Note: the PDK is modified. The flow below ran on IHP SG13G2 with a modified .lib file, in which the cells' delays, pin capacitances and power were randomly rescaled. The results are therefore not those of the original IHP SG13G2. The other PDK files (.lef, .gds, wire RC) are unchanged.

--- src/rtl/fec_frame_sequencer.sv ---
// Frame sequencer: pulls FRAME_WORDS buffer words and steps each through encoder then modulator.
// Define FEC_SEQ_TIMEOUT_EN to add a per-wait-state watchdog that aborts a stuck frame.
module fec_frame_sequencer #(
    parameter int FRAME_WORDS    = 8,
    parameter int TIMEOUT_CYCLES = 255,
    parameter int FCNT_W         = 16
) (
    input  logic                           clk,
    input  logic                           rst_n,
    input  logic                           en,
    input  logic                           req,
    output logic                           ack,
    input  logic                           buff_empty,
    input  logic                           buff_rd_valid,
    output logic                           rd_en_buff,
    output logic                           req_encoder,
    input  logic                           ack_encoder,
    output logic                           en_encoder,
    output logic                           req_modulator,
    input  logic                           ack_modulator,
    output logic                           en_modulator,
    output logic                           busy,
    output logic [$clog2(FRAME_WORDS)-1:0] word_idx,
    output logic [FCNT_W-1:0]              frame_cnt,
    output logic                           err
);
    localparam int IDX_W = $clog2(FRAME_WORDS);
    localparam logic [IDX_W-1:0] LAST_IDX = IDX_W'(FRAME_WORDS - 1);

    localparam logic [2:0] S_IDLE  = 3'd0;
    localparam logic [2:0] S_FETCH = 3'd1;
    localparam logic [2:0] S_WAIT  = 3'd2;
    localparam logic [2:0] S_ENC   = 3'd3;
    localparam logic [2:0] S_MOD   = 3'd4;
    localparam logic [2:0] S_DONE  = 3'd5;
    localparam logic [2:0] S_ABORT = 3'd6;

    logic [2:0] state;
    logic [2:0] state_nxt;
    logic       timeout;

`ifdef FEC_SEQ_TIMEOUT_EN
    localparam int TCNT_W = $clog2(TIMEOUT_CYCLES + 1);
    logic [TCNT_W-1:0] tcnt;
    logic              waiting;

    assign waiting = (state == S_WAIT) || (state == S_ENC) || (state == S_MOD);
    // tcnt holds the number of cycles already spent in the current wait state.
    assign timeout = waiting && (tcnt == TCNT_W'(TIMEOUT_CYCLES - 1));

    always_ff @(posedge clk or negedge rst_n) begin
        if (!rst_n) begin
            tcnt <= '0;
        end else if (state_nxt != state) begin
            tcnt <= '0;
        end else if (waiting) begin
            tcnt <= tcnt + TCNT_W'(1);
        end
    end
`else
    logic unused_timeout_cfg;
    assign unused_timeout_cfg = (TIMEOUT_CYCLES != 0);
    assign timeout = 1'b0;
`endif

    // Stage handshake: req_* is held high from state entry until the matching
    // ack_* is sampled high on a rising edge (first cycle counts); req_* drops
    // the following cycle. An ack_* seen while its req_* is low has no effect.
    always_comb begin
        state_nxt = state;
        case (state)
            S_IDLE:  if (req && en) state_nxt = S_FETCH;
            S_FETCH: if (en && !buff_empty) state_nxt = S_WAIT;
            S_WAIT: begin
                if (buff_rd_valid) state_nxt = S_ENC;
                else if (timeout)  state_nxt = S_ABORT;
            end
            S_ENC: begin
                if (ack_encoder)  state_nxt = S_MOD;
                else if (timeout) state_nxt = S_ABORT;
            end
            S_MOD: begin
                if (ack_modulator) state_nxt = (word_idx == LAST_IDX) ? S_DONE : S_FETCH;
                else if (timeout)  state_nxt = S_ABORT;
            end
            S_DONE:  state_nxt = S_IDLE;
            S_ABORT: state_nxt = S_IDLE;
            default: state_nxt = S_IDLE;
        endcase
    end

    always_ff @(posedge clk or negedge rst_n) begin
        if (!rst_n) begin
            state     <= S_IDLE;
            word_idx  <= '0;
            frame_cnt <= '0;
        end else begin
            state <= state_nxt;
            if (state == S_IDLE && req && en) begin
                word_idx <= '0;
            end else if (state == S_MOD && ack_modulator && word_idx != LAST_IDX) begin
                word_idx <= word_idx + IDX_W'(1);
            end
            if (state == S_DONE) begin
                frame_cnt <= frame_cnt + FCNT_W'(1);
            end
        end
    end

    // Outputs decode state directly so an async reset clears them at once.
    assign busy          = (state != S_IDLE);
    assign rd_en_buff    = (state == S_FETCH) && en && !buff_empty;
    assign req_encoder   = (state == S_ENC);
    assign req_modulator = (state == S_MOD);
    assign en_encoder    = (state == S_FETCH) || (state == S_WAIT) || (state == S_ENC);
    assign en_modulator  = (state == S_ENC) || (state == S_MOD);
    assign ack           = (state == S_DONE);
    assign err           = (state == S_ABORT);

endmodule

--- config.mk ---
export PLATFORM = ihp-sg13g2
export DESIGN_NAME = fec_frame_sequencer
export DESIGN_NICKNAME = d
export VERILOG_FILES = /design/src/rtl/fec_frame_sequencer.sv
export SDC_FILE = /design/constraint.sdc
export NUM_CORES = 1
export LEC_CHECK = 0
export BUFFER_PORTS_ARGS = -buffer_cell sg13g2_buf_2
export CORE_AREA = 20 20 83 86
export CTS_CLUSTER_SIZE = 7
export DETAILED_ROUTE_END_ITERATION = 7
export DIE_AREA = 0 0 103 106
export HOLD_SLACK_MARGIN = 0.12
export LIB_FILES = /design/modified/sg13g2_stdcell_typ_1p20V_25C.lib
export PLACE_DENSITY_LB_ADDON = 0.25
export SYNTH_ARGS = -nofsm -noshare
export SYNTH_HDL_FRONTEND = slang
export SYNTH_SLANG_ARGS = --single-unit
--- constraint.sdc ---
create_clock -name clk -period 2.4 [get_ports clk]
set_input_delay 0.24 -clock clk [delete_from_list [all_inputs] [get_ports clk]]
set_output_delay 0.24 -clock clk [all_outputs]
set_load 0.05 [all_outputs]
--- ihp-sg13g2_excerpts/config.mk ---
# From ihp-sg13g2/config.mk (excerpt)
# A value set with ?= is a default, which the design's own settings replace.
export DONT_USE_CELLS += \
sg13g2_lgcp_1 \
sg13g2_sighold \
sg13g2_slgcp_1 \
sg13g2_dfrbp_2
export MIN_ROUTING_LAYER    ?= Metal2
export MAX_ROUTING_LAYER    ?= Metal5
--- ihp-sg13g2_excerpts/tech.lef ---
# From ihp-sg13g2/lef/sg13g2_tech.lef (excerpt)
LAYER Metal2
  TYPE ROUTING ;
  DIRECTION VERTICAL ;
  PITCH 0.48 ;
  WIDTH 0.20 ;
END Metal2
LAYER Metal3
  TYPE ROUTING ;
  DIRECTION HORIZONTAL ;
  PITCH 0.42 ;
  WIDTH 0.20 ;
END Metal3
LAYER Metal4
  TYPE ROUTING ;
  DIRECTION VERTICAL ;
  PITCH 0.48 ;
  WIDTH 0.20 ;
END Metal4
LAYER Metal5
  TYPE ROUTING ;
  DIRECTION HORIZONTAL ;
  PITCH 0.42 ;
  WIDTH 0.20 ;
END Metal5
# From ihp-sg13g2/lef/sg13g2_stdcell.lef (excerpt)
SITE CoreSite
  CLASS CORE ;
  SIZE 0.48 BY 3.78 ;
END CoreSite
--- ihp-sg13g2_excerpts/setRC.tcl ---
# From ihp-sg13g2/setRC.tcl (excerpt)
# Resistance in kohm and capacitance in pF, per um of wire. Final timing uses extracted values instead.
set_layer_rc -layer Metal2 -resistance 2.53519E-03 -capacitance 1.69121E-04
set_layer_rc -layer Metal3 -resistance 1.54329E-03 -capacitance 1.82832E-04
set_layer_rc -layer Metal4 -resistance 6.31424E-04 -capacitance 1.66454E-04
set_layer_rc -layer Metal5 -resistance 6.84051E-04 -capacitance 8.57431E-05
set_wire_rc -signal -resistance 2.07259E-03 -capacitance 1.73072E-04
set_wire_rc -clock -resistance 2.48603E-03 -capacitance 1.44812E-04
--- ihp-sg13g2_excerpts/modified/cells.lib ---
/* Modified .lib (not the original IHP SG13G2 values) */
/* Excerpt of the modified library that the flow read. It holds, for a selection of cell families,
   the type with the most total area after synthesis of run 1. Some cells of the worst setup path
   after layout of run 1 are included. Delay tables are given for some arcs of that path, cut to the
   rows and columns near its slews and loads. Where several tables fit an arc's edges, the slowest
   sets its delay; tables that set no delay on this path are left out. Further tables are examples,
   with their first few index points only. Everything else is left out. */
/* /design/modified/sg13g2_stdcell_typ_1p20V_25C.lib (modified) */
library (sg13g2_stdcell_typ_1p20V_25C) {
  delay_model : table_lookup;
  capacitive_load_unit (1,pf);
  leakage_power_unit : "1pW";
  time_unit : "1ns";
  voltage_unit : "1V";
  input_threshold_pct_fall : 50;
  input_threshold_pct_rise : 50;
  nom_voltage : 1.2;
  output_threshold_pct_fall : 50;
  output_threshold_pct_rise : 50;
  slew_lower_threshold_pct_fall : 20;
  slew_lower_threshold_pct_rise : 20;
  slew_upper_threshold_pct_fall : 80;
  slew_upper_threshold_pct_rise : 80;
  power_lut_template (POWER_7x7ds1) {
    variable_1 : input_transition_time;
    variable_2 : total_output_net_capacitance;
  }
  lu_table_template (TIMING_DELAY_7x7ds1) {
    variable_1 : input_net_transition;
    variable_2 : total_output_net_capacitance;
  }
  power_lut_template (passive_POWER_7x1ds1) {
    variable_1 : input_transition_time;
  }
  cell (sg13g2_a21oi_1) {
    area : 9.072;
    cell_leakage_power : 90.4368;
    pin (Y) {
      direction : "output";
      function : "!((A1*A2)+B1)";
      timing () {
        related_pin : "A1";
        timing_sense : negative_unate;
        timing_type : combinational;
        cell_rise (TIMING_DELAY_7x7ds1) {
          index_1 ("0.0186, 0.0966, 0.174");
          index_2 ("0.001, 0.0234, 0.039");
          values ( \
            "0.0328371, 0.125092, 0.188115", \
            "0.0508535, 0.147813, 0.211133", \
            "0.0607156, 0.166916, 0.231042" \
          );
        }
      }
    }
    pin (A1) {
      direction : "input";
      capacitance : 0.0044606;
      rise_capacitance : 0.00441916;
      fall_capacitance : 0.00450204;
    }
    pin (A2) {
      direction : "input";
      capacitance : 0.00451325;
      rise_capacitance : 0.00458181;
      fall_capacitance : 0.00444468;
    }
    pin (B1) {
      direction : "input";
      capacitance : 0.00425987;
      rise_capacitance : 0.00436422;
      fall_capacitance : 0.00415553;
    }
  }
  cell (sg13g2_and4_1) {
    area : 14.5152;
    cell_leakage_power : 182.291;
    pin (X) {
      direction : "output";
      function : "(A*B*C*D)";
      timing () {
        related_pin : "A";
        timing_sense : positive_unate;
        timing_type : combinational;
        cell_rise (TIMING_DELAY_7x7ds1) {
          index_1 ("0.0186, 0.0966");
          index_2 ("0.001, 0.0234, 0.039");
          values ( \
            "0.0694076, 0.119956, 0.147753", \
            "0.0877546, 0.138722, 0.166469" \
          );
        }
      }
    }
    pin (A) {
      direction : "input";
      capacitance : 0.00341247;
      rise_capacitance : 0.00339322;
      fall_capacitance : 0.00343172;
    }
    pin (B) {
      direction : "input";
      capacitance : 0.00359394;
      rise_capacitance : 0.00364357;
      fall_capacitance : 0.00354429;
    }
    pin (C) {
      direction : "input";
      capacitance : 0.00358731;
      rise_capacitance : 0.00365036;
      fall_capacitance : 0.00352427;
    }
    pin (D) {
      direction : "input";
      capacitance : 0.00359878;
      rise_capacitance : 0.00367541;
      fall_capacitance : 0.00352212;
    }
  }
  cell (sg13g2_buf_1) {
    area : 7.2576;
    cell_leakage_power : 179.817;
    pin (X) {
      direction : "output";
      function : "A";
      timing () {
        related_pin : "A";
        timing_sense : positive_unate;
        timing_type : combinational;
        cell_rise (TIMING_DELAY_7x7ds1) {
          index_1 ("0.0966, 0.174, 0.3294");
          index_2 ("0.0234, 0.039");
          values ( \
            "0.0865522, 0.111867", \
            "0.0990518, 0.124319", \
            "0.117568, 0.142788" \
          );
        }
      }
    }
    pin (A) {
      direction : "input";
      capacitance : 0.00294241;
      rise_capacitance : 0.00298055;
      fall_capacitance : 0.00290427;
    }
  }
  cell (sg13g2_dfrbpq_1) {
    area : 48.9888;
    cell_leakage_power : 663.671;
    pin (Q) {
      direction : "output";
      function : "IQ";
      timing () {
        related_pin : "CLK";
        timing_sense : non_unate;
        timing_type : rising_edge;
        cell_rise (TIMING_DELAY_7x7ds1) {
          index_1 ("0.0186, 0.0966");
          index_2 ("0.0234, 0.039, 0.0648");
          values ( \
            "0.214909, 0.256926, 0.32664", \
            "0.251911, 0.29404, 0.363407" \
          );
        }
      }
    }
    pin (CLK) {
      direction : "input";
      capacitance : 0.00288047;
      rise_capacitance : 0.00308812;
      fall_capacitance : 0.0026382;
      internal_power () {
        rise_power (passive_POWER_7x1ds1) {
          index_1 ("0.0186, 0.0966, 0.174");
          values ( \
            "0.0107154, 0.0103407, 0.0103663" \
          );
        }
      }
    }
    pin (D) {
      direction : "input";
      capacitance : 0.0014764;
      rise_capacitance : 0.00146591;
      fall_capacitance : 0.00148691;
    }
    pin (RESET_B) {
      direction : "input";
      capacitance : 0.00529013;
      rise_capacitance : 0.00530045;
      fall_capacitance : 0.00528152;
    }
    ff (IQ,IQN) {
      clear : "RESET_B'";
      clocked_on : "CLK";
      next_state : "D";
    }
  }
  cell (sg13g2_inv_1) {
    area : 5.4432;
    cell_leakage_power : 61.7431;
    pin (Y) {
      direction : "output";
      function : "!(A)";
      timing () {
        related_pin : "A";
        timing_sense : negative_unate;
        timing_type : combinational;
        cell_rise (TIMING_DELAY_7x7ds1) {
          index_1 ("0.0186, 0.0966");
          index_2 ("0.001, 0.0234, 0.039");
          values ( \
            "0.0117219, 0.0483912, 0.0730381", \
            "0.022705, 0.072606, 0.0982349" \
          );
        }
      }
    }
    pin (A) {
      direction : "input";
      capacitance : 0.00392841;
      rise_capacitance : 0.0039993;
      fall_capacitance : 0.00385752;
    }
  }
  cell (sg13g2_nand3_1) {
    area : 9.072;
    cell_leakage_power : 81.9537;
    pin (Y) {
      direction : "output";
      function : "!(A*B*C)";
      internal_power () {
        related_pin : "C";
        rise_power (POWER_7x7ds1) {
          index_1 ("0.0186, 0.0966");
          index_2 ("0.001, 0.0234, 0.039");
          values ( \
            "0.00237494, 0.00238697, 0.00234697", \
            "0.00216054, 0.00227923, 0.00227338" \
          );
        }
      }
    }
    pin (A) {
      direction : "input";
      capacitance : 0.00328294;
      rise_capacitance : 0.00332394;
      fall_capacitance : 0.00324193;
    }
    pin (B) {
      direction : "input";
      capacitance : 0.00343082;
      rise_capacitance : 0.003551;
      fall_capacitance : 0.00331064;
    }
    pin (C) {
      direction : "input";
      capacitance : 0.00339625;
      rise_capacitance : 0.00353428;
      fall_capacitance : 0.00325822;
    }
  }
  cell (sg13g2_nand3b_1) {
    area : 12.7008;
    pin (Y) {
      direction : "output";
      function : "!(!A_N*B*C)";
      timing () {
        related_pin : "B";
        timing_sense : negative_unate;
        timing_type : combinational;
        cell_fall (TIMING_DELAY_7x7ds1) {
          index_1 ("0.0966, 0.174, 0.3294");
          index_2 ("0.0234, 0.039, 0.0648");
          values ( \
            "0.176232, 0.249387, 0.36986", \
            "0.200491, 0.274994, 0.39591", \
            "0.242362, 0.322512, 0.44693" \
          );
        }
      }
    }
    pin (A_N) {
      direction : "input";
      capacitance : 0.00253372;
      rise_capacitance : 0.00256787;
      fall_capacitance : 0.00249955;
    }
    pin (B) {
      direction : "input";
      capacitance : 0.00338932;
      rise_capacitance : 0.00350982;
      fall_capacitance : 0.00326881;
    }
    pin (C) {
      direction : "input";
      capacitance : 0.00340842;
      rise_capacitance : 0.00354671;
      fall_capacitance : 0.00327012;
    }
  }
  cell (sg13g2_nand4_1) {
    area : 10.8864;
    pin (Y) {
      direction : "output";
      function : "!(A*B*C*D)";
      timing () {
        related_pin : "D";
        timing_sense : negative_unate;
        timing_type : combinational;
        cell_fall (TIMING_DELAY_7x7ds1) {
          index_1 ("0.0186, 0.0966, 0.174");
          index_2 ("0.001, 0.0234");
          values ( \
            "0.0647059, 0.203494", \
            "0.0848593, 0.226188", \
            "0.09867, 0.24448" \
          );
        }
      }
    }
    pin (A) {
      direction : "input";
      capacitance : 0.00327297;
      rise_capacitance : 0.00330882;
      fall_capacitance : 0.00323712;
    }
    pin (B) {
      direction : "input";
      capacitance : 0.00343179;
      rise_capacitance : 0.00354196;
      fall_capacitance : 0.00332161;
    }
    pin (C) {
      direction : "input";
      capacitance : 0.00345314;
      rise_capacitance : 0.0035778;
      fall_capacitance : 0.00332848;
    }
    pin (D) {
      direction : "input";
      capacitance : 0.00341925;
      rise_capacitance : 0.00355825;
      fall_capacitance : 0.00328026;
    }
  }
  cell (sg13g2_nor2_1) {
    area : 7.2576;
    cell_leakage_power : 92.0451;
    pin (Y) {
      direction : "output";
      function : "!(A+B)";
    }
    pin (A) {
      direction : "input";
      capacitance : 0.00322312;
      rise_capacitance : 0.00319291;
      fall_capacitance : 0.00325333;
    }
    pin (B) {
      direction : "input";
      capacitance : 0.0030942;
      rise_capacitance : 0.00317234;
      fall_capacitance : 0.00301606;
    }
  }
  cell (sg13g2_nor4_2) {
    area : 21.7728;
    pin (Y) {
      direction : "output";
      function : "!(A+B+C+D)";
      timing () {
        related_pin : "B";
        timing_sense : negative_unate;
        timing_type : combinational;
        cell_rise (TIMING_DELAY_7x7ds1) {
          index_1 ("0.174, 0.3294");
          index_2 ("0.001, 0.0468");
          values ( \
            "0.115662, 0.334731", \
            "0.133407, 0.366137" \
          );
        }
      }
    }
    pin (A) {
      direction : "input";
      capacitance : 0.00610441;
      rise_capacitance : 0.00603389;
      fall_capacitance : 0.00617492;
    }
    pin (B) {
      direction : "input";
      capacitance : 0.00606019;
      rise_capacitance : 0.0060418;
      fall_capacitance : 0.00607857;
    }
    pin (C) {
      direction : "input";
      capacitance : 0.00601238;
      rise_capacitance : 0.00604216;
      fall_capacitance : 0.00598261;
    }
    pin (D) {
      direction : "input";
      capacitance : 0.00586601;
      rise_capacitance : 0.0060618;
      fall_capacitance : 0.00567022;
    }
  }
  cell (sg13g2_xnor2_1) {
    area : 14.5152;
    cell_leakage_power : 247.354;
    pin (Y) {
      direction : "output";
      function : "!(A^B)";
      timing () {
        related_pin : "B";
        timing_sense : positive_unate;
        timing_type : combinational;
        when : "A";
        cell_fall (TIMING_DELAY_7x7ds1) {
          index_1 ("0.0186, 0.0966, 0.174, 0.3294");
          index_2 ("0.001, 0.0234");
          values ( \
            "0.0611489, 0.138711", \
            "0.0883643, 0.167978", \
            "0.106036, 0.186633", \
            "0.131372, 0.214212" \
          );
        }
      }
      internal_power () {
        related_pin : "B";
        rise_power (POWER_7x7ds1) {
          index_1 ("0.0186, 0.0966, 0.174");
          index_2 ("0.001, 0.0234, 0.039");
          values ( \
            "0.00731829, 0.00728787, 0.00712184", \
            "0.00700807, 0.00715311, 0.00711787", \
            "0.00701321, 0.00716594, 0.00711534" \
          );
        }
      }
    }
    pin (A) {
      direction : "input";
      capacitance : 0.00584666;
      rise_capacitance : 0.00588118;
      fall_capacitance : 0.00581214;
    }
    pin (B) {
      direction : "input";
      capacitance : 0.00529184;
      rise_capacitance : 0.00531399;
      fall_capacitance : 0.00526969;
    }
  }
}
# results with the modified .lib
Cells and area after synthesis of run 1, for the excerpt's cell types
instances and area
  cell             count  total area (um^2)
  dfrbpq_1         22     1077.8
  xnor2_1          14     203.2
  nand3_1          11     99.8
  nand4_1          5      54.4
  nand3b_1         4      50.8
  nor2_1           7      50.8
  and4_1           3      43.5
  a21oi_1          4      36.3
  inv_1            5      27.2
  nor4_2           1      21.8
  buf_1            1      7.3
  other types (8)  29     270.3
  total            106    1943.2

Cell delays on the worst setup path of the routed design of run 1
Extracted parasitics: loads include the wires, and delays are computed at the effective capacitance, not at the whole load.

start of the path
  path kind = register to register
  clock arrival at the launching flip-flop = 0.1092 ns

arc by arc
  cell      timing arc  edges         input wire delay (ns)  slew at the input (ns)  fanout  load (pF)  cell delay (ns)
  dfrbpq_1  CLK to Q    rise to rise  0.0000                 0.0357                  6       0.0275     0.2338
  nand3b_1  B to Y      rise to fall  0.0002                 0.1138                  5       0.0264     0.1956
  nor4_2    B to Y      fall to rise  0.0002                 0.1854                  5       0.0244     0.2291
  buf_1     A to X      rise to rise  0.0003                 0.2021                  6       0.0273     0.1086
  nand4_1   D to Y      rise to fall  0.0002                 0.0684                  1       0.0080     0.1214
  xnor2_1   B to Y      fall to fall  0.0001                 0.0985                  1       0.0036     0.0981

at the end point
  arrival time = 1.0968 ns
  data required time = 2.3958 ns
  slack = 1.2990 ns

# results with the modified .lib
==> results of run 1 <==
[registers in the layout, summed over array words and instances, names as in the netlist]
| register | count |
|---|---|
| frame_cnt | 16 |
| word_idx | 3 |
| state | 3 |
[final timing paths]
check	slack, ns	end	depth (start not counted)	from
worst min register to register	0.27	frame_cnt[15]	1	frame_cnt[15]
worst max register to register	1.30	frame_cnt[15]	5	state[2]
worst max-delay path	1.30	frame_cnt[15]	5	state[2]
worst min-delay path	0.27	state[2]	2	ack_encoder
min in group asynchronous	0.31	word_idx[2]	1	rst_n
max in group asynchronous	1.92	frame_cnt[3]	2	rst_n
[worst max-delay path, delay by kind of cell (launching register included)]
kind | cells | cell delay [ns]
flip-flops | 1 | 0.23
buffers and inverters | 1 | 0.11
AND/OR/NAND/NOR | 3 | 0.55
XOR/XNOR | 1 | 0.10
[placed cells by master (no fill, tap or decap), drive strengths merged]
| cell | n |
|---|---|
| buf | 47 |
| dfrbpq | 22 |
| xnor2 | 14 |
| nand3 | 11 |
| nand2 | 10 |
| nor2 | 7 |
| inv | 5 |
| nand4 | 5 |
| nor3 | 5 |
| nand2b | 4 |
| nand3b | 4 |
| a21oi | 4 |
| and4 | 3 |
| and2 | 3 |
| and3 | 2 |
| a21o | 2 |
| xor2 | 2 |
| nor2b | 1 |
| nor4 | 1 |
[Yosys cell counts]
master	number	area (sq um)
a21o_1	2	25.4
a21oi_1	4	36.3
and2_1	3	27.2
and3_1	2	25.4
and4_1	3	43.5
buf_1	1	7.26
dfrbpq_1	22	1080
inv_1	5	27.2
nand2_1	10	72.6
nand2b_1	4	36.3
nand3_1	11	99.8
nand3b_1	4	50.8
nand4_1	5	54.4
nor2_1	7	50.8
nor2b_1	1	9.07
nor3_1	5	45.4
nor4_2	1	21.8
xnor2_1	14	203
xor2_1	2	29.0
[metrics by stage]
step | utilization | hold WS [ns] | cell area (sq um) | worst slack [ns] | cells
2_1_floorplan | - | 0.326 | 1940 | 1.33 | 106
3_3_place_gp | 0.606 | 0.261 | 2290 | 1.39 | 145
3_5_place_dp | 0.606 | 0.265 | 2290 | 1.29 | 145
4_1_cts | 0.622 | 0.268 | 2350 | 1.27 | 152
5_1_grt | 0.622 | 0.262 | 2350 | 1.17 | 152
6_report | 0.622 | 0.272 | 2350 | 1.30 | 152
[routing by layer]
layer,share of wire,up-vias
Metal5,0,-
Metal4,0.0044,0
Metal3,0.40,6
Metal2,0.59,369
Metal1,-,472
[kinds of logic after synthesis]
| kind of cell | synth area share |
|---|---|
| buffers and inverters | 0.0177 |
| flip-flops | 0.555 |
| AND/OR/NAND/NOR | 0.276 |
| XOR/XNOR | 0.120 |
| AO/OA/AOI/OAI | 0.0317 |
[power by group through the flow]
stage / Sequential, mW / Clock, mW / Combinational (mW)
floorplan: 0.665 / 0 / 0.172
global placement: 0.599 / 0 / 0.336
detailed placement: 0.603 / 0 / 0.339
CTS: 0.598 / 0.126 / 0.340
global route: 0.602 / 0.139 / 0.362
finish: 0.597 / 0.121 / 0.335
[cell type report]
type                            count  share of cell area
Sequential cell                    22               0.459
Multi-Input combinational cell     78               0.354
Timing Repair Buffer               40               0.150
Clock buffer                        7              0.0255
Inverter                            5              0.0116
==> out/metrics.yaml, run 1 <==
synth_area_per_cell_sq_um: 18.3
syn-num-nets: 114
dieArea_sq_um: 10900
antenna_found_initial: 0
drc: 0
cap_violations: 0
diodes: 0
tightest_slew_ns: 0.202
powerDensity_nw_per_um2: 449
vias: 847
seqPwrFrac: 0.567
power_frac_comb: 0.318
crit_required_ns: 2.40
rsz0062_at_grt: "no"
synth-seq-cells: 22
fmax_ghz: 0.908
p_clk_frac: 0.115
drt-total-wl_mm: 3.43
hp-class: "input pin to register"
syn_to_final_growth_pct: 20.8
cts_resized: 0
cp-end-kind: "register"
clk_latency_ns: 0.11
fin_tns_setup_ns: 0
slowest_stage: "dfrbpq_1"
wl_metal2_mm: 2.02
path_max_fanout: 6
layout-drive-gt1-share: 0.263
die_x_microns: 103
critPathLaunchType: "register"
grt_usage: 0.0483
grt_use_metal4: 0
gr-usage-metal3: 0.0685
power.switching_mw: 0.351
yosysWarnings: 1
grt_max_degree: 9
grt.overflow.total: 0
clkTransAtPathRegs_ns: 0.04
multiInputGateArea_sq_um: 831
first_pass_iters: 4
grt_pass1_wl_mm: 5.67
period_minus_slack_ns: 1.10
final_nets: 160
p_int_mw: 0.703
nFillCells: 202
p_leak_nw: 127
setup_viol: 0
worstPathCellList: "nand3b_1 > nor4_2 > buf_1 > nand4_1 > xnor2_1"
grt_pass1_vias: 869
status: "finished clean"
total_power_mw: 1.05
wl_metal4_microns: 15
metal3WireLength_mm: 1.39
die_h_microns: 106
first_iter_violations: 52
worstPathArrival_ns: 1.10
wl_per_cell_microns: 22.6
regArea_sq_um: 1080
num_rows: 16
ys_seq_area_frac: 0.555
routabilityCongestion: 0.529
syn_inst: 106
ctsHoldBuffers: 0
start_util: 0.515
drv_fanout: 0
period_share: 0.459
p_sw_frac: 0.333
cts-root-buf: "buf_2"
clkSinkCount: 22
cts_max_path_buffers: 2
portBuffers: 34
n_tap_cell: 0
ys_types: 19
tritoncts: "built"
ant_nets: 0
synth_area_sq_um: 1940
hold_violations: 0
grt_busiest_layer: "Metal2"
fin_skew_ns: 0.00250
max_slew_margin: 0.919
htreeDepth: 2
hpwlAfterDp_mm: 2.87
cpPeakStageDelay_ns: 0.23
cts_buffers: 5
core_sq_um: 3770
slew_viol_final: 0
crit_type: "register to register"
postCtsSetupBuffers: 0
metal2_usage: 0.135
pin_count: 35
vias_per_cell: 5.57
ir_drop_mv: 2.39
Power figures use the tool's default switching activity.
==> run 2: changes to the inputs <==
--- a/config.mk
+++ b/config.mk
@@ -5,11 +5,12 @@
 export SDC_FILE = /design/constraint.sdc
 export NUM_CORES = 1
 export LEC_CHECK = 0
+export ABC_AREA = 1
 export BUFFER_PORTS_ARGS = -buffer_cell sg13g2_buf_2
-export CORE_AREA = 20 20 83 86
+export CORE_MARGIN = 20
+export CORE_UTILIZATION = 46
 export CTS_CLUSTER_SIZE = 7
 export DETAILED_ROUTE_END_ITERATION = 7
-export DIE_AREA = 0 0 103 106
 export HOLD_SLACK_MARGIN = 0.12
 export LIB_FILES = /design/modified/sg13g2_stdcell_typ_1p20V_25C.lib
 export PLACE_DENSITY_LB_ADDON = 0.25
==> constraint.sdc (replaced) <==
create_clock -name clk -period 1 [get_ports clk]
set_input_delay 0.1 -clock clk [delete_from_list [all_inputs] [get_ports clk]]
set_output_delay 0.1 -clock clk [all_outputs]
set_load 0.05 [all_outputs]
# results with the modified .lib
==> out/metrics.yaml, run 2 <==
die_x_microns: 105
synth-seq-cells: 22
die_h_microns: 105
syn_inst: 117
synth_top_area_share: 0.562
largest_registers: "frame_cnt x16, state x3, word_idx x3"
grt_usage: 0.0563
pin_count: 35
grt_pass1_wl_mm: 6.81
largest_reg_flops: 16
clkTransAtPathRegs_ns: 0.05
synth_commonest_cells: "dfrbpq_1 (22), inv_1 (21), nor2_1 (13)"
crit_type: "register to register"
period_share: 1.06
synthTopCellsByArea: "dfrbpq_1 (56%), inv_1 (6.0%), nor2_1 (4.9%)"
synth.most_common_cell: "dfrbpq_1"
clk_latency_ns: 0.11
grt_max_degree: 9
dieArea_sq_um: 10900
diodes: 0
rrSetupSlack_ns: -0.06
vias: 1085
final_cell_mix: "buf_1 (52), buf_2 (44), inv_1 (21), dfrbpq_1 (17), nor2_1 (12)"
ys.flop_type: "dfrbpq_1"
cpPeakStageDelay_ns: 0.19
wl_per_cell_microns: 19.4
num_rows: 16
first_iter_violations: 51
critPathLaunchType: "register"
powerDensity_nw_per_um2: 1130
synth_area_per_cell_sq_um: 16.4
n_tap_cell: 0
ys_types: 21
power_frac_comb: 0.418
vias_per_cell: 5.09
cts-root-buf: "buf_2"
p_int_mw: 1.93
htreeDepth: 2
worst_slack_ns: -0.0632
nFillCells: 188
synth_area_sq_um: 1920
hold_violations: 0
ant_nets: 0
drv_fanout: 0
routabilityCongestion: 0.492
cts_buffers: 5
regMostFlops: "frame_cnt"
tritoncts: "built"
hp-class: "input pin to async pin"
worstPathCellList: "nand2_2 > nor2b_2 > buf_1 > buf_1 > buf_1 > buf_1 > buf_1 > buf_1 > buf_1 > buf_1 > buf_1 > buf_1 > buf_1 > buf_1 > buf_1 > buf_1 > buf_1 > a21oi_1 > nor2b_1"
slowest_stage: "dfrbpq_2"
p_clk_frac: 0.104
final_nets: 220
worstPathArrival_ns: 1.06
final_common_cell: "buf_1"
total_power_mw: 3.10
power.switching_mw: 1.17
cts_max_path_buffers: 2
layout-drive-gt1-share: 0.282
seqPwrFrac: 0.479
path_common_cell: "buf_1"
ctsHoldBuffers: 0
p_sw_frac: 0.377
tightest_slew_ns: 0.186
metal3WireLength_mm: 1.56
core_sq_um: 3890
slew_viol_final: 0
critPathBufInv: 15
wl_metal4_microns: 100
drt-total-wl_mm: 4.14
clkSinkCount: 22
yosysWarnings: 1
regArea_sq_um: 1090
path_max_fanout: 2
ir_drop_mv: 12.8
drc: 0
rsz0062_at_grt: "yes"
p_leak_nw: 115
status: "finished, violations left"
yosys.area.top_type: "dfrbpq_1"
period_minus_slack_ns: 1.06
ys_seq_area_frac: 0.562
start_util: 0.493
syn_to_final_growth_pct: 42.7
portBuffers: 34
multiInputGateArea_sq_um: 748
max_slew_margin: 0.926
violations: "setup timing"
antenna_found_initial: 0
wl_metal2_mm: 2.48
cap_violations: 0
setup_viol: 5
finish.utilization: 0.703
fin_skew_ns: 0.0102
grt.overflow.total: 0
cp-end-kind: "register"
syn-num-nets: 125
first_pass_iters: 4
fin_tns_setup_ns: -0.177
crit_required_ns: 0.99
critPathTopFamily: "buffers and inverters"
grt_pass1_vias: 1138
hpwlAfterDp_mm: 3.00
fmax_ghz: 0.941
-- run 2: stage by stage --
stage | hold WS [ns] | std cells | instance area (sq um) | setup slack, ns
after detailed placement | 0.269 | 172 | 2390 | -0.0805
after global routing | 0.157 | 213 | 2740 | -0.134
final | 0.157 | 213 | 2740 | -0.0632
after global placement | 0.267 | 172 | 2390 | -0.0173
after CTS | 0.153 | 213 | 2720 | -0.0221
after floorplan | 0.194 | 117 | 1930 | -0.346
-- run 2: cell families after synthesis --
family / share of synthesized area
AND/OR/NAND/NOR: 0.232
AO/OA/AOI/OAI: 0.0728
XOR/XNOR: 0.0681
flip-flops: 0.562
buffers and inverters: 0.0653
-- run 2: per-layer routing --
layer | GRT usage | part of all wire
Metal2 | 0.156 | 0.60
Metal3 | 0.0774 | 0.38
Metal4 | 0.00273 | 0.024
Metal5 | 0 | 0
-- run 2: timing repair --
item	in CTS	in global routing
endpoints found under the hold margin	0	0
setup buffers	33	5
setup endpoints to repair	3	11
resized for setup	4	6
pin swaps	3	4
-- run 2: area by class of cell --
type                       instances  share of cell area
sequential                        22               0.397
multi-input combinational         73               0.273
timing repair buffer              88               0.259
inverter                          22              0.0458
clock buffer                       8              0.0245
-- run 2: power groups by stage --
stage,Sequential [mW],Combinational (mW),Clock [mW]
floorplan,1.69,0.561,0
global placement,1.49,1.11,0
detailed placement,1.49,1.13,0
CTS,1.48,1.25,0.325
global route,1.49,1.41,0.352
finish,1.48,1.30,0.321
-- run 2: path summary, 6_finish.rpt --
check / start / end / cells past startpoint
max: frame_cnt[1] / frame_cnt[3] / 19
min: rst_n / frame_cnt[13] / 1
max reg2reg: frame_cnt[1] / frame_cnt[3] / 19
min reg2reg: frame_cnt[7] / frame_cnt[7] / 2
max in group asynchronous: rst_n / state[1] / 2
min in group clk: ack_modulator / state[2] / 4
==> run 3: changes to the inputs <==
--- a/config.mk
+++ b/config.mk
@@ -8,12 +8,14 @@
 export ABC_AREA = 1
 export BUFFER_PORTS_ARGS = -buffer_cell sg13g2_buf_2
 export CORE_MARGIN = 20
-export CORE_UTILIZATION = 46
+export CORE_UTILIZATION = 48
+export CTS_BUF_LIST = sg13g2_buf_2
 export CTS_CLUSTER_SIZE = 7
 export DETAILED_ROUTE_END_ITERATION = 7
 export HOLD_SLACK_MARGIN = 0.12
 export LIB_FILES = /design/modified/sg13g2_stdcell_typ_1p20V_25C.lib
 export PLACE_DENSITY_LB_ADDON = 0.25
+export SKIP_LAST_GASP = 1
 export SYNTH_ARGS = -nofsm -noshare
 export SYNTH_HDL_FRONTEND = slang
 export SYNTH_SLANG_ARGS = --single-unit
# results with the modified .lib
==> out/metrics.yaml, run 3 (synthesized netlist as in run 2, its figures left out) <==
status: "finished, violations left"
violations: "setup timing"
crit_required_ns: 1.00
drv_fanout: 0
tightest_slew_ns: 0.193
grt_usage: 0.0575
vias_per_cell: 5.04
fin_tns_setup_ns: -0.159
timing.hold.ws_ns: 0.137
drc: 0
first_pass_iters: 4
ctsHoldBuffers: 0
rsz0062_at_grt: "yes"
crit_type: "register to register"
cts-root-buf: "buf_2"
htreeDepth: 2
cts_buffers: 5
die_x_microns: 103
r2r-end: "frame_cnt[14]"
period_share: 1.04
pin_count: 35
largest_registers: "frame_cnt x16, state x3, word_idx x3"
layout-drive-gt1-share: 0.306
period_minus_slack_ns: 1.04
clkSinkCount: 22
worst_slack_ns: -0.0398
final_common_cell: "buf_1"
path_max_fanout: 3
setup_viol: 5
wl_per_cell_microns: 20.6
fmax_ghz: 0.962
cp-end-kind: "register"
r2r_cells: 12
core_sq_um: 3800
finish.utilization: 0.710
vias: 1039
p_leak_nw: 108
slew_viol_final: 0
regMostFlops: "frame_cnt"
worstPathArrival_ns: 1.04
hold_violations: 0
diodes: 0
start_util: 0.504
syn_to_final_growth_pct: 40.8
final_cell_mix: "buf_1 (45), buf_2 (44), inv_1 (21), dfrbpq_1 (16), nor2_1 (12)"
powerDensity_nw_per_um2: 1150
worstReg2RegStart: "state[1]"
max_slew_margin: 0.923
grt_pass1_vias: 1053
hpwlAfterDp_mm: 3.17
clkTransAtPathRegs_ns: 0.04
drt-total-wl_mm: 4.24
grt.overflow.total: 0
portBuffers: 34
num_rows: 16
clk_latency_ns: 0.11
total_power_mw: 3.09
first_iter_violations: 61
final_nets: 213
final-instance-count-excl-fill: 206
n_tap_cell: 0
hp-class: "input pin to async pin"
dieArea_sq_um: 10700
cap_violations: 0
grt_max_degree: 8
grt_pass1_wl_mm: 6.69
cts_max_path_buffers: 2
rrSetupSlack_ns: -0.04
ant_nets: 0
critPathLaunchType: "register"
dpl.cell_count: 171
die_h_microns: 103
antenna_found_initial: 0
ir_drop_mv: 10.1
largest_reg_flops: 16
fin_skew_ns: 0.00599
tritoncts: "built"
routabilityCongestion: 0.495
run 3: changes by cell type in the layout (fill, tap and decap cells not counted):
cell,change
dfrbpq_1,-1
a21oi_2,+1
dfrbpq_2,+1
nor3_1,-1
buf_1,-7
nor3_2,+1
a21oi_1,-1
run 3: metrics by stage:
stage               cell area (sq um)  setup slack (ns)
finish                           2700           -0.0398
detailed placement               2390           -0.0524
global route                     2700            -0.137
floorplan                        1930            -0.346
global placement                 2390           -0.0221
CTS                              2630           -0.0235
run 3: timing repair:
item | in CTS | in global routing
setup buffers | 23 | 6
endpoints found under the setup margin | 4 | 11
gates resized for setup | 3 | 7
pin swaps | 1 | 4
run 3: power by group:
part	internal, mW	switching, mW
sequential	1.41	0.0818
combinational	0.366	0.890
clock	0.144	0.200
run 3: critical path: stages, from the launching register on:
cell and delay [ns]:
dfrbpq_2 0.20, inv_4 0.02, nand2_2 0.04, nor2_2 0.05, nand3_1 0.08, nor3_2 0.08
nand4_1 0.08, buf_2 0.06, nor3_2 0.06, nand3_1 0.11, nor2b_1 0.07, nand2b_1 0.05
nand2_1 0.03
run 3: worst max path at each step:
stage                         end          from  depth (start not counted)
global route        frame_cnt[14]      state[1]                         12
CTS                 frame_cnt[14]      state[1]                         12
finish              frame_cnt[14]      state[1]                         12
detailed placement  frame_cnt[13]  frame_cnt[1]                          9
global placement    frame_cnt[15]      state[1]                         10
floorplan           frame_cnt[14]      state[0]                         10
run 3: area by class of cell:
type,instances,area [sq um]
clock buffer,8,72.6
sequential,22,1090
timing repair buffer,81,653
fill,192,1100
inverter,22,125
multi-input combinational,73,760
run 3: per-layer routing:
metal	vias up	wire (microns)	global-route usage
Metal2	449	2550	0.165
Metal1	573	-	-
Metal4	0	81	0
Metal5	-	0	0
Metal3	17	1610	0.0770
